### config.mk
export PLATFORM = ihp-sg13g2
export DESIGN_NAME = arb_requester
export DESIGN_NICKNAME = d
export VERILOG_FILES = /design/src/rtl/arb_requester.sv
export SDC_FILE = /design/constraint.sdc
export NUM_CORES = 1
export LEC_CHECK = 0
export BUFFER_PORTS_ARGS = -buffer_cell sg13g2_buf_2
export CORE_MARGIN = 20
export CORE_UTILIZATION = 59
export DETAILED_ROUTE_END_ITERATION = 12
export PLACE_DENSITY = 0.82
export SLEW_MARGIN = 30
export SYNTH_ARGS = -nofsm -noshare
export SYNTH_HDL_FRONTEND = slang
export SYNTH_SLANG_ARGS = --single-unit
### constraint.sdc
create_clock -name clk -period 1.69 [get_ports clk]
set_input_delay 0.0845 -clock clk [delete_from_list [all_inputs] [get_ports clk]]
set_output_delay 0.0845 -clock clk [all_outputs]
set_load 0.005 [all_outputs]
### src/rtl/arb_requester.sv
// arb_requester: requester-side agent for an eight-way round-robin arbiter.
// Queues burst commands, requests the bus, holds lock while the burst runs,
// and releases lock on the final acknowledged beat so priority can rotate.
// Optional watchdog abort is compiled in with `define ARB_REQ_TIMEOUT_EN.
module arb_requester #(
    parameter int DEPTH   = 4,
    parameter int AW      = 32,
    parameter int TIMEOUT = 255
) (
    input  logic          clk,
    input  logic          rst,
    input  logic          ce,
    input  logic          cmd_valid,
    output logic          cmd_ready,
    input  logic [AW-1:0] cmd_adr,
    input  logic [2:0]    cmd_len,
    output logic          req,
    input  logic          sel,
    output logic          lock,
    output logic          bus_cyc,
    output logic          bus_stb,
    output logic [AW-1:0] bus_adr,
    input  logic          bus_ack,
    output logic          busy,
    output logic          err
);

    localparam int PW = $clog2(DEPTH);
    localparam int CW = PW + 1;

    typedef enum logic [1:0] {
        IDLE = 2'd0,
        REQ  = 2'd1,
        XFER = 2'd2,
        REL  = 2'd3
    } state_t;

    state_t          state_reg, state_next;

    logic [PW-1:0]   wr_ptr_reg, rd_ptr_reg;
    logic [CW-1:0]   count_reg;
    logic [AW-1:0]   adr_mem [DEPTH];
    logic [2:0]      len_mem [DEPTH];

    logic [AW-1:0]   head_adr;
    logic [2:0]      head_len;
    logic [AW-1:0]   bus_adr_reg;
    logic [2:0]      beat_reg;

    logic            push;
    logic            pop;
    logic            last_ack;
    logic            abort;
    logic            grant_taken;
    logic            in_xfer;
    logic            count_nz;

    // FIFO flow control is based on the registered count only, so a full
    // FIFO never accepts a push in the same cycle as a pop.
    assign cmd_ready   = (count_reg < CW'(DEPTH));
    assign push        = cmd_valid & cmd_ready;
    assign count_nz    = (count_reg != '0);
    assign in_xfer     = (state_reg == XFER);
    assign last_ack    = in_xfer & bus_ack & (beat_reg == 3'd0);
    assign pop         = last_ack | abort;
    assign grant_taken = (state_reg == REQ) & sel;
    assign head_adr    = adr_mem[rd_ptr_reg];
    assign head_len    = len_mem[rd_ptr_reg];

    // Command storage: written on push, no reset needed since pointers guard it.
    always_ff @(posedge clk) begin
        if (push) begin
            adr_mem[wr_ptr_reg] <= cmd_adr;
            len_mem[wr_ptr_reg] <= cmd_len;
        end
    end

    // FIFO pointers and occupancy; reset discards any queued commands.
    always_ff @(posedge clk or negedge rst) begin
        if (!rst) begin
            wr_ptr_reg <= '0;
            rd_ptr_reg <= '0;
            count_reg  <= '0;
        end else begin
            if (push) begin
                wr_ptr_reg <= wr_ptr_reg + PW'(1);
            end
            if (pop) begin
                rd_ptr_reg <= rd_ptr_reg + PW'(1);
            end
            case ({push, pop})
                2'b10:   count_reg <= count_reg + CW'(1);
                2'b01:   count_reg <= count_reg - CW'(1);
                default: count_reg <= count_reg;
            endcase
        end
    end

    // State register.
    always_ff @(posedge clk or negedge rst) begin
        if (!rst) begin
            state_reg <= IDLE;
        end else begin
            state_reg <= state_next;
        end
    end

    // Next-state logic; REL waits for a ce cycle so the arbiter has
    // re-registered sel and a stale grant is never reused.
    always_comb begin
        state_next = state_reg;
        case (state_reg)
            IDLE: begin
                if (count_nz) begin
                    state_next = REQ;
                end
            end
            REQ: begin
                if (sel) begin
                    state_next = XFER;
                end
            end
            XFER: begin
                if (pop) begin
                    state_next = REL;
                end
            end
            REL: begin
                if (ce) begin
                    state_next = count_nz ? REQ : IDLE;
                end
            end
            default: state_next = IDLE;
        endcase
    end

    // Beat address and remaining-beat counter: loaded on grant, stepped per ack.
    always_ff @(posedge clk or negedge rst) begin
        if (!rst) begin
            bus_adr_reg <= '0;
            beat_reg    <= '0;
        end else if (grant_taken) begin
            bus_adr_reg <= head_adr;
            beat_reg    <= head_len;
        end else if (in_xfer && bus_ack) begin
            bus_adr_reg <= bus_adr_reg + AW'(1);
            beat_reg    <= beat_reg - 3'd1;
        end
    end

`ifdef ARB_REQ_TIMEOUT_EN
    // Watchdog: the abort fires in the stalled cycle whose increment would
    // reach TIMEOUT, so err/lock/bus_cyc change in that same cycle.
    localparam logic [7:0] WD_LIMIT = 8'(TIMEOUT - 1);

    logic [7:0] wd_reg;
    logic       err_reg;

    assign abort = in_xfer & ~bus_ack & (wd_reg == WD_LIMIT);
    assign err   = err_reg | abort;

    // Stall counter: cleared on XFER entry and on every ack.
    always_ff @(posedge clk or negedge rst) begin
        if (!rst) begin
            wd_reg <= '0;
        end else if (grant_taken) begin
            wd_reg <= '0;
        end else if (in_xfer) begin
            wd_reg <= bus_ack ? 8'd0 : wd_reg + 8'd1;
        end
    end

    // Sticky abort flag; only reset clears it.
    always_ff @(posedge clk or negedge rst) begin
        if (!rst) begin
            err_reg <= 1'b0;
        end else if (abort) begin
            err_reg <= 1'b1;
        end
    end
`else
    logic unused_timeout;

    assign abort          = 1'b0;
    assign err            = 1'b0;
    assign unused_timeout = (TIMEOUT != 0);
`endif

    // Outputs decode straight from state so reset drops them immediately.
    always_comb begin
        req     = (state_reg == REQ) | in_xfer | ((state_reg == REL) & count_nz);
        bus_cyc = in_xfer & ~abort;
        bus_stb = in_xfer & ~abort;
        lock    = sel & ((state_reg == REQ) | (in_xfer & ~last_ack & ~abort));
        busy    = (state_reg != IDLE);
        bus_adr = bus_adr_reg;
    end

endmodule

# Yosys cells after proc, flatten, opt, wreduce, memory -nomap -nowiden
# Memories as Yosys holds them, arrays and structs flattened.
# Index checks and enable logic that the tools add are counted.
# word_totals
word_cells	56
reg_bits	44
ram_bits	140
output_inout_bits	39
input_bits	41
memories	2
# mem_list
name	depth	word_bits	read_ports	rd_ports_with_merged_regs	write_ports	line	rtl
adr_mem	4	32	1	0	1	42	logic [AW-1:0] adr_mem [DEPTH];
len_mem	4	3	1	0	1	43	logic [2:0] len_mem [DEPTH];
# op_classes
magnitude_cmp	1
bitwise_logic	11
reduce_logical	8
n_eq_ne	9
n_mux	13
n_addsub	6
# op_table
cell	n
2-to-1 mux 32 bit	2
adder 32 x 1 -> 32 bit (second input constant)	1
2-to-1 mux 2 bit	4
!= test 2 bit (second input constant)	4
one-hot mux 2 bit (4 select lines)	1
AND 1 bit	7
== test 2 bit (second input constant)	3
2-to-1 mux 3 bit	2
one-hot mux 3 bit (2 select lines)	1
nonzero test 2 bit	3
subtractor 3 x 1 -> 3 bit (second input constant)	2
adder 2 x 1 -> 2 bit (second input constant)	2
== test 2 x 1 -> 1 bit (second input constant)	2
AND reduction 4 bit	1
adder 3 x 1 -> 3 bit (second input constant)	1
logical NOT 3 bit	1
< comparator 3 bit (second input constant)	1
2-to-1 mux 1 bit	3
OR 1 bit	3
nonzero test 3 bit	1
logical NOT 2 bit	1
logical AND 1 bit	1
NOT 1 bit	1

# Longest topological paths before layout
# Gate-level depths: netlist (run 1).
# logic_depth
word_depth	7
ltp_mapped	7
depth_no_buf	5

# Worst setup path after synthesis (run 1)
# Ideal clock, no wire load.
# synth_timing
kind	reg2reg
from	register state_reg[0]
to	register bus_adr_reg[12], in the netlist bus_adr[12]
synth_period_minus_slack_ps	1224
setup_time_ps	128
n_path_buf	2
arrival_ps	1096
setup_slack_ps	466
t_required_ps	1562
path_stages_with_launch	8
cell_sequence	dfrbpq_1 > buf_8 > nand3b_1 > buf_4 > nor4_2 > nand4_1 > xor2_1 > o21ai_1
# synth_between
elab_chain_len	3
elab_cells_between_ends	6
cone_classes	2 x eq/ne; 1 x mux; 1 x bitwise; 2 x reduce/logical
# synth_lines
item	line	rtl
start, declared	38	state_t state_reg, state_next;
start signal, assigned	104	state_reg <= state_next;
== test 2 x 1 -> 1 bit or == test 2 bit (tied branches)	66, 63	
AND 1 bit or logical AND 1 bit (tied branches)	66, 145	
2-to-1 mux 32 bit or nonzero test 2 bit (tied branches)	--	
end signal, assigned	143	bus_adr_reg <= head_adr;
end signal, assigned	146	bus_adr_reg <= bus_adr_reg + AW'(1);
end, declared	47	logic [AW-1:0] bus_adr_reg;
# Several ways; a longest one is shown, not always the timed one.
# A chain may end at the register's enable or synchronous reset.

# Worst setup path in the final report (run 1)
# layout_timing
from	register state_reg[0]
to	output port lock
# layout_between
elab_chain_len	7
elab_cells_between_ends	8
cone_classes	2 x eq/ne; 6 x bitwise
# layout_lines
item	line	rtl
== test 2 bit	63	assign in_xfer = (state_reg == XFER);
AND 1 bit (2 in series)	64	assign last_ack = in_xfer & bus_ack & (beat_reg == 3'd0);
NOT 1 bit	194	lock = sel & ((state_reg == REQ) | (in_xfer & ~last_ack & ~abort));
AND 1 bit	194	
OR 1 bit *	194	
AND 1 bit *	194	
end, declared	19	output logic lock,
# Mark *: on every way between the ends. The rest lies on a longest branch, timed or not.

==> metrics, run 1 <==
maximum number of pins on one net before global-route repair=17; wire length on Metal3=11.60 mm; Max stage delay cell, worst path=sg13g2_nand3b_1; total power density per cell area=877.3 nW/µm²; number of antenna violations at the first check in global routing=0; weighted congestion reported at the end of routability-driven placement=0.5288; count of inserted antenna diode cells=0; fmax=633.6 MHz; share of layout cells above drive strength 1=0.1613; sum of routed wire length over all layers=28.02 mm; total clock buffers created by CTS=49; number of clock sinks=184; most used cells in the layout excluding fill and tap cells=sg13g2_dfrbpq_1, sg13g2_mux2_1, sg13g2_tiehi; max incr delay on CP=0.21 ns; detailed-placement wirelength estimate=21.00 mm; commonest non-fill, non-tap cell in the layout=sg13g2_dfrbpq_1; area of the placeable core=25600 µm²; number of H-tree levels=5; fraction of the cycle the final worst path needs=0.9338; maximum vdd drop=10790 µV; global-route wire length before repair=44.29 mm; sequential cell area in the final layout=9014 µm²; time the worst path needs with I/O delays and setup=1.578 ns; multi-input gate area in the final layout=6026 µm²; Crit. End Element=primary output; vias in the first global route=6257; drt initial violations=273; Die Outline Area=40710 µm²; clock latency of the later-clocked register in the worst-skew pair=0.38 ns; Final #Nets=990; buffer type at the clock tree root=sg13g2_buf_8; design area=19490 µm²; mean area per synthesized cell=24.94 µm²; fillcell total=951; total count of hold-check failures in the final report=0; Detail Route Metal4 WL=784 µm; global routing usage summed across all routing layers=0.09288; residual overflow from global routing=0; number of max-fanout violations in the final report=1; Static Leak=544.3 nW; GR Metal4 Demand/Resource=0.002152; die span in y=201.8 µm; Hold Path Class=input port to async pin; growth of design area from synthesis to finish=26.22%; Worst Setup SP=state_reg[0]; residual antenna-violating net count after detailed routing=0; total DRC errors in the routed layout=0; Top Ports=80; detailed-route wire length per cell=29.34 µm; share of the yosys chip area belonging to registers=0.5838; max-capacitance violation count=0; clock transition time at the flip-flop clock pins of the worst setup and hold paths=0.03 ns; Via-to-Cell Ratio=5.954; number of storage elements in the synthesis netlist=184; core occupancy in the finished layout=0.7611; Largest register FFs=128; maximum buffer depth of the clock tree=3; placed cell area=17300 µm²; violated checks=max-fanout violations; worst path required time=1.61 ns; number of setup violations in the final report=0; origin of the critical flop-to-flop path=bus_adr[3]; Netlist Area Pre-Place=15440 µm²; Clock Skew=0.006643 ns; detailed-routing iteration count for the pre-antenna-repair pass=4; row count=42; final instance count without filler cells=955; synthesized instance count=619; Metal2 track utilization from global routing=0.2447; Final Slew Violations=0; length of routed wiring on Metal2=15.63 mm; width of the chip=201.8 µm; TritonCTS clock tree=done; element type at the critical path start=flop; final hold slack=0.1134 ns; Register-to-Register Setup Slack=0.16 ns; count of port buffers added during placement=78; Metal3 Track Usage GR=0.1373; Max-Slew Margin vs Limit=0.8421; family with the most delay on the worst path=simple AND/OR/NAND/NOR gates; most congested layer reported by global routing=Metal2; prevailing post-synth register cell=sg13g2_dfrbpq_1; Worst Path Buf+Inv=2; result of the run=finished, violations left; count of inserted tapcells=0; kind of critical path=flop to primary output; effective utilization at floorplan=0.6030; highest fanout seen on the critical path=8; data arrival time of the worst path=1.49 ns; via count=5686; critical-path cell list=nand3b_1, buf_4, or3_1, or2_1, a21oi_1, nor2b_1, buf_2; actual slew at the worst max-slew pin=0.3960 ns; distinct cell type count of the synthesized netlist=33; DP Cell Count=857; Yosys Warn Count=1
report_power, final:
part	total (W)	internal, W	switching, W
Sequential	0.00936	0.00851	0.000858
Combinational	0.00356	0.00221	0.00135
Clock	0.00417	0.00282	0.00135
Total	0.0171	0.0135	0.00356
repair_timing:
action                                  4_1_cts  5_1_grt
endpoints found under the setup margin        0        1
resized for setup                             0        0
hold buffers                                 38        0
hold endpoints to repair                    143        0
setup buffers                                 0        3
metal layers:
layer | part of all wire | up-vias
Metal1 | - | 2950
Metal2 | 0.56 | 2613
Metal3 | 0.41 | 123
Metal4 | 0.028 | 0
Metal5 | 0 | -
stage by stage:
stage	worst slack, ns	TNS [ns]	power, W
after floorplan	0.4656	0	0.01174
after global placement	0.3337	0	0.01270
after detailed placement	0.1870	0	0.01289
after CTS	0.05443	0	0.01715
after global routing	-0.009899	-0.009899	0.01776
final	0.1118	0	0.01710
layout make-up:
cell class                 instances  share of cell area
sequential                       184              0.4625
timing repair buffer             181             0.09496
inverter                           5            0.001397
clock buffer                      49             0.07718
tie                              141             0.05251
clock inverter                     8            0.002234
multi-input combinational        387              0.3092
cells in the mapped netlist (4+ instances only):
cell type | count | area share
sg13g2_or2_1 | 5 | 0.0029
sg13g2_xnor2_1 | 14 | 0.013
sg13g2_mux4_1 | 35 | 0.086
sg13g2_xor2_1 | 19 | 0.018
sg13g2_inv_1 | 5 | 0.0018
sg13g2_buf_2 | 12 | 0.0071
sg13g2_dfrbpq_1 | 184 | 0.58
sg13g2_nor3_1 | 10 | 0.0059
sg13g2_a21oi_1 | 9 | 0.0053
sg13g2_nor2b_1 | 4 | 0.0024
sg13g2_buf_1 | 26 | 0.012
sg13g2_o21ai_1 | 29 | 0.017
sg13g2_nand2_1 | 44 | 0.021
sg13g2_mux2_1 | 143 | 0.17
sg13g2_nor2_1 | 16 | 0.0075
sg13g2_nand4_1 | 11 | 0.0078
sg13g2_nand3_1 | 20 | 0.012
sg13g2_nor4_1 | 5 | 0.0035
sg13g2_and2_1 | 4 | 0.0024
final timing paths:
path,end,depth (start not counted)
max,lock,7
min,wr_ptr_reg[0],2
max reg2reg,bus_adr[16],5
min reg2reg,adr_mem[1][7],1
max in group asynchronous,bus_adr[13],3
min in group clk,bus_adr[24],4
kinds of logic after synthesis:
group           synth area share
mux                       0.2544
compound gates           0.02620
flops                     0.5838
simple gates             0.07861
xor+xnor                 0.03102
other cells            0.0009401
buf+inv                  0.02503
No activity file was read; power rests on OpenSTA's default activity.
==> run 2, diff against run 1 <==
--- a/config.mk
+++ b/config.mk
@@ -5,11 +5,11 @@
 export SDC_FILE = /design/constraint.sdc
 export NUM_CORES = 1
 export LEC_CHECK = 0
-export BUFFER_PORTS_ARGS = -buffer_cell sg13g2_buf_2
 export CORE_MARGIN = 20
-export CORE_UTILIZATION = 59
+export CORE_UTILIZATION = 60
 export DETAILED_ROUTE_END_ITERATION = 12
-export PLACE_DENSITY = 0.82
+export DONT_BUFFER_PORTS = 1
+export PLACE_DENSITY = 0.8
 export SLEW_MARGIN = 30
 export SYNTH_ARGS = -nofsm -noshare
 export SYNTH_HDL_FRONTEND = slang
==> run 2 against run 1 <==
Against the previous run: the run still ends with max-fanout violations unresolved; first-iteration DRC count fell by 5.1%; sequential share of layout area increased by 1.5 points; routed wire length fell by 0.87%; critical endpoint unchanged.
==> metrics, run 2 (synthesis results as in run 1) <==
row count=41 (-2.4%); detailed-route wire length per cell=31.63 µm (+7.8%); max incr delay on CP=0.19 ns (-0.02 ns); Worst Path Buf+Inv=2 (unchanged); Register-to-Register Setup Slack=0.21 ns (+0.05 ns); kind of critical path=flop to primary output; Final #Nets=913 (-7.8%); sum of routed wire length over all layers=27.77 mm (-0.87%); placed cell area=16590 µm² (-4.1%); buffer type at the clock tree root=sg13g2_buf_8; TritonCTS clock tree=done; count of inserted tapcells=0 (unchanged); actual slew at the worst max-slew pin=0.3608 ns (-0.03522 ns); CP Capture Point=lock; worst reg2reg path endpoint=bus_adr[28]; growth of design area from synthesis to finish=22.13%; effective utilization at floorplan=0.6233 (+0.02027); length of routed wiring on Metal2=14.98 mm (-4.1%); time the worst path needs with I/O delays and setup=1.539 ns (-0.03920 ns); DP Cell Count=773 (-9.8%); via count=5466 (-3.9%); total power of the final layout=0.01688 W (-1.3%); fillcell total=907 (-4.6%); vias in the first global route=5859 (-6.4%); final hold slack=0.06945 ns (-0.04397 ns); detailed-placement wirelength estimate=19.82 mm (-5.6%); width of the chip=200.4 µm (-0.67%); highest metal used=Metal5; Clock Skew=0.006998 ns (+0.0003557 ns); number of setup violations in the final report=0 (unchanged); Crit. End Element=primary output; weighted congestion reported at the end of routability-driven placement=0.4960 (-6.2%); global routing usage summed across all routing layers=0.09239 (-0.0004963); total count of hold-check failures in the final report=0 (unchanged); detailed-routing iteration count for the pre-antenna-repair pass=4 (unchanged); worst path required time=1.61 ns (about the same); family with the most delay on the worst path=simple AND/OR/NAND/NOR gates; maximum vdd drop=9861 µV (-8.6%); commonest non-fill, non-tap cell in the layout=sg13g2_dfrbpq_1; fraction of the cycle the final worst path needs=0.9106 (-0.02320); number of max-fanout violations in the final report=1 (unchanged); setup tns final=0 ns (unchanged); violated checks=max-fanout violations; number of H-tree levels=5 (unchanged); element type at the critical path start=flop; Top Ports=80 (unchanged); maximum number of pins on one net before global-route repair=45 (+28); max-capacitance violation count=0 (unchanged); data arrival time of the worst path=1.45 ns (-0.04 ns); wire length on Metal3=12.05 mm (+3.9%); share of layout cells above drive strength 1=0.08770 (-0.07356); total clock buffers created by CTS=49 (unchanged); most used cells in the layout excluding fill and tap cells=sg13g2_dfrbpq_1, sg13g2_mux2_1, sg13g2_tiehi; Max stage delay cell, worst path=sg13g2_dfrbpq_1; origin of the critical flop-to-flop path=bus_adr[15]; Hold Path Class=input port to flop; highest fanout seen on the critical path=7 (-1); final instance count without filler cells=878 (-8.1%); Largest register FFs=128 (unchanged); number of antenna violations at the first check in global routing=0 (unchanged); drt initial violations=259 (-5.1%); critical-path cell list=nand3b_1, buf_4, buf_2, or3_1, or2_1, a21oi_1, nor2b_1; total DRC errors in the routed layout=0 (unchanged); Die Outline Area=40170 µm² (-1.3%); Detail Route Metal4 WL=692 µm (-12%); CP Depth=7 (unchanged); clock transition time at the flip-flop clock pins of the worst setup and hold paths=0.03 ns (about the same); global-route wire length before repair=42.02 mm (-5.1%); RSZ-0062 raised after global routing=false; design area=18860 µm² (-3.2%); die span in y=200.4 µm (-0.67%); maximum buffer depth of the clock tree=3 (unchanged); result of the run=finished, violations left; count of inserted antenna diode cells=0 (unchanged); count of port buffers added during placement=0 (-100%); logic depth of the worst register-to-register path=5 (unchanged); residual overflow from global routing=0 (unchanged); Final Slew Violations=0 (unchanged); fmax=649.8 MHz (+2.5%); Max-Slew Margin vs Limit=0.8561 (+0.01404); Worst Setup SP=state_reg[0]; residual antenna-violating net count after detailed routing=0 (unchanged); area of the placeable core=24770 µm² (-3.3%); number of clock sinks=184 (unchanged); Static Leak=525.7 nW (-3.4%); clock latency of the later-clocked register in the worst-skew pair=0.37 ns (about the same); Via-to-Cell Ratio=6.226 (+4.6%); total power density per cell area=895.0 nW/µm² (+2.0%)
[run 2: changes by cell type in the layout (fill, tap and decap cells not counted), sizes merged]
cell,delta
buf,-79
dlygate4sd3,+2
[run 2: worst min path at each step]
stage,from,end,cells past startpoint
finish,bus_ack,bus_adr[24],3
global route,bus_ack,bus_adr[24],3
CTS,bus_ack,bus_adr[24],3
detailed placement,cmd_adr[27],adr_mem[1][27],1
global placement,cmd_adr[15],adr_mem[3][15],1
floorplan,rst,beat_reg[0],0
[run 2: final cells by class]
cell class / instances / area [µm²] / area share
clock inverter: 8 / 43.55 / 0.002309
timing repair buffer: 104 / 1219 / 0.06466
multi-input combinational: 387 / 6026 / 0.3195
sequential: 184 / 9014 / 0.4780
inverter: 5 / 27.22 / 0.001443
clock buffer: 49 / 1504 / 0.07977
tie: 141 / 1023 / 0.05427
[run 2: metrics by stage]
step | utilization | worst slack (ns)
3_3_place_gp | 0.6697 | 0.2350
5_1_grt | 0.7612 | 0.006282
6_report | 0.7612 | 0.1510
2_1_floorplan | - | 0.4656
3_5_place_dp | 0.6697 | 0.1968
4_1_cts | 0.7586 | 0.03242
[run 2: what timing repair did]
action	CTS	global route
endpoints found under the setup margin	0	1
endpoints found under the hold margin	191	0
hold buffers	40	0
setup buffers	0	0
resized for setup	0	2
[run 2: report_power, final]
part / total (W) / switching (W) / internal (W)
sequential: 0.00944 / 0.000933 / 0.00851
clock: 0.00418 / 0.00136 / 0.00282
combinational: 0.00325 / 0.00119 / 0.00206
total: 0.0169 / 0.00349 / 0.0134
[run 2: per-layer routing]
layer,GRT usage,vias up
Metal1,-,2803
Metal3,0.1432,96
Metal4,0.001559,2
Metal2,0.2350,2565
Metal5,0,-
[run 2: worst register-to-register path, delay by kind of cell, from the launching register on]
kind            cells  stage delay (ns)
compound gates      1             0.08
xor+xnor            1             0.14
simple gates        3             0.89
flops               1             0.24
==> run 3, diff against run 2 <==
==> constraint.sdc (replaced) <==
create_clock -name clk -period 1.5 [get_ports clk]
set_input_delay 0.075 -clock clk [delete_from_list [all_inputs] [get_ports clk]]
set_output_delay 0.075 -clock clk [all_outputs]
set_load 0.005 [all_outputs]
==> run 3 against run 2 <==
Against the previous run: the flow still finishes with violations (max-fanout violations); final cell count is 4.1% higher; critical path depth stayed put; global-route usage is 0.13 points higher; sequential power is 11% higher; flip-flop and latch count stayed put; clock skew is 0.0022 ns lower; largest power group unchanged.
==> metrics, run 3 (synthesis results as in run 1) <==
area of the placeable core=24770 µm² (unchanged); number of clock sinks=184 (unchanged); width of the chip=200.4 µm (unchanged); detailed-placement wirelength estimate=20.40 mm (+2.9%); fmax=697.3 MHz; maximum vdd drop=12510 µV (+27%); weighted congestion reported at the end of routability-driven placement=0.5008 (+0.97%); family with the most delay on the worst path=simple AND/OR/NAND/NOR gates; vias in the first global route=5830 (-0.49%); worst reg2reg path endpoint=bus_adr[27]; maximum number of pins on one net before global-route repair=45 (unchanged); count of port buffers added during placement=0 (unchanged); kind of critical path=flop to primary output; Max stage delay cell, worst path=sg13g2_dfrbpq_2; final hold slack=0.03538 ns (-0.03407 ns); sequential cell fraction of total power=0.550 (-0.009); count of inserted antenna diode cells=0 (unchanged); Hold Path Class=input port to flop; detailed-routing iteration count for the pre-antenna-repair pass=4 (unchanged); fraction of the cycle the final worst path needs=0.9560; row count=41 (unchanged); clock latency of the later-clocked register in the worst-skew pair=0.37 ns (about the same); global routing usage summed across all routing layers=0.09366 (+0.001274); maximum buffer depth of the clock tree=3 (unchanged); setup tns final=0 ns (unchanged); time the worst path needs with I/O delays and setup=1.434 ns; power share of the combinational group=0.204 (+0.011); fraction of power spent switching nets=0.2074 (+0.0007937); Max-Slew Margin vs Limit=0.8763 (+0.02019); CP Capture Point=lock; via count=5609 (+2.6%); design area=19210 µm² (+1.9%); total clock buffers created by CTS=49 (unchanged); TritonCTS clock tree=done; global-route wire length before repair=42.55 mm (+1.3%); clock network fraction of design power=0.246 (-0.002); Worst Setup SP=state_reg[0]; origin of the critical flop-to-flop path=bus_adr[8]; Worst Path Buf+Inv=2 (unchanged); number of antenna violations at the first check in global routing=0 (unchanged); count of inserted tapcells=0 (unchanged); number of H-tree levels=5 (unchanged); Final Slew Violations=0 (unchanged); max incr delay on CP=0.20 ns (about the same); pre-CTS setup slack=0.02389 ns (-0.1729 ns); CP Depth=7 (unchanged); detailed-route wire length per cell=30.73 µm (-2.8%); design internal power=0.01519 W (+13%); Largest register FFs=128 (unchanged); commonest non-fill, non-tap cell in the layout=sg13g2_dfrbpq_1; Final #Nets=949 (+3.9%); Final WS setup=0.06595 ns (-0.08506 ns); Crit. End Element=primary output; element type at the critical path start=flop; Register-to-Register Setup Slack=0.11 ns (-0.10 ns); result of the run=finished, violations left; share of layout cells above drive strength 1=0.09628 (+0.008581); residual antenna-violating net count after detailed routing=0 (unchanged); number of setup violations in the final report=0 (unchanged); drt initial violations=215 (-17%); net switching power=0.003974 W (+14%); violated checks=max-fanout violations; Clock Skew=0.004827 ns (-0.002171 ns); growth of design area from synthesis to finish=24.41%; number of max-fanout violations in the final report=1 (unchanged); critical-path cell list=nand3b_1, buf_8, buf_16, or3_1, or2_2, a21oi_2, nor2b_2; clock transition time at the flip-flop clock pins of the worst setup and hold paths=0.03 ns (about the same); total power density per cell area=997.5 nW/µm² (+11%); worst path required time=1.42 ns (-0.19 ns); placed cell area=16780 µm² (+1.2%); core occupancy in the finished layout=0.7754 (+0.01421); Top Ports=80 (unchanged); highest fanout seen on the critical path=7 (unchanged); die span in y=200.4 µm (unchanged); total count of hold-check failures in the final report=0 (unchanged); Die Outline Area=40170 µm² (unchanged); sum of routed wire length over all layers=28.09 mm (+1.2%); actual slew at the worst max-slew pin=0.3101 ns (-0.05063 ns); effective utilization at floorplan=0.6233 (unchanged); Via-to-Cell Ratio=6.137 (-1.4%); buffer type at the clock tree root=sg13g2_buf_8; max-capacitance violation count=0 (unchanged); most used cells in the layout excluding fill and tap cells=sg13g2_dfrbpq_1, sg13g2_mux2_1, sg13g2_tiehi; Static Leak=506.0 nW (-3.7%); total DRC errors in the routed layout=0 (unchanged); logic depth of the worst register-to-register path=5 (unchanged); residual overflow from global routing=0 (unchanged); data arrival time of the worst path=1.36 ns (-0.09 ns)
-- run 3: changes by cell type in the layout (fill, tap and decap cells not counted), moves of 2 or more --
| cell | change |
|---|---|
| sg13g2_dfrbpq_2 | +2 |
| sg13g2_dfrbpq_1 | -2 |
| sg13g2_buf_8 | +2 |
| sg13g2_buf_1 | +33 |
-- run 3: worst min-delay path by stage --
stage / start / end / cells after the start
2_1_floorplan: rst / beat_reg[0] / 0
3_3_place_gp: rst / bus_adr[28] / 0
3_5_place_dp: cmd_adr[26] / adr_mem[0][26] / 1
4_1_cts: bus_ack / bus_adr[24] / 3
5_1_grt: bus_ack / bus_adr[24] / 3
6_report: bus_ack / bus_adr[24] / 3
-- run 3: layout make-up --
type / instances / area, µm²
Fill cell: 893 / 5563
Clock buffer: 49 / 1504
Tie cell: 141 / 1023
Multi-Input combinational cell: 387 / 6049
Inverter: 5 / 27.22
Clock inverter: 8 / 43.55
Timing Repair Buffer: 140 / 1544
Sequential cell: 184 / 9018
-- run 3: worst reg2reg max path: stages, from the launching register on --
cell and delay (ns):
sg13g2_dfrbpq_1 0.24, sg13g2_nand4_1 0.24, sg13g2_or3_1 0.31, sg13g2_nor4_1 0.25, sg13g2_xnor2_1 0.15, sg13g2_a21oi_1 0.08
-- run 3: power groups by stage --
stage	Combinational [W]	Clock, W	Sequential [W]
2_1_floorplan	0.00300	0	0.0102
3_3_place_gp	0.00359	0	0.0105
3_5_place_dp	0.00370	0	0.0106
4_1_cts	0.00386	0.00473	0.0106
5_1_grt	0.00421	0.00496	0.0107
6_report	0.00391	0.00471	0.0105
-- run 3: through the flow --
| step | power (W) | cells |
|---|---|---|
| after floorplan | 0.01322 | 758 |
| after global placement | 0.01408 | 797 |
| after detailed placement | 0.01431 | 797 |
| after CTS | 0.01915 | 894 |
| after global routing | 0.01988 | 914 |
| final | 0.01916 | 914 |
-- run 3: layer usage --
layer	up-vias	GRT usage	routed length, µm
Metal5	-	0	0
Metal4	0	0.002450	885
Metal3	123	0.1424	12020
Metal2	2602	0.2409	15180
Metal1	2884	-	-
-- run 3: repair_timing --
| action | CTS | global route |
|---|---|---|
| hold endpoints to repair | 191 | 0 |
| pin swaps | 1 | 3 |
| hold buffers | 39 | 0 |
| gates resized for setup | 5 | 9 |
| gates cloned | 0 | 0 |
| setup buffers | 1 | 12 |
| endpoints found under the setup margin | 1 | 17 |
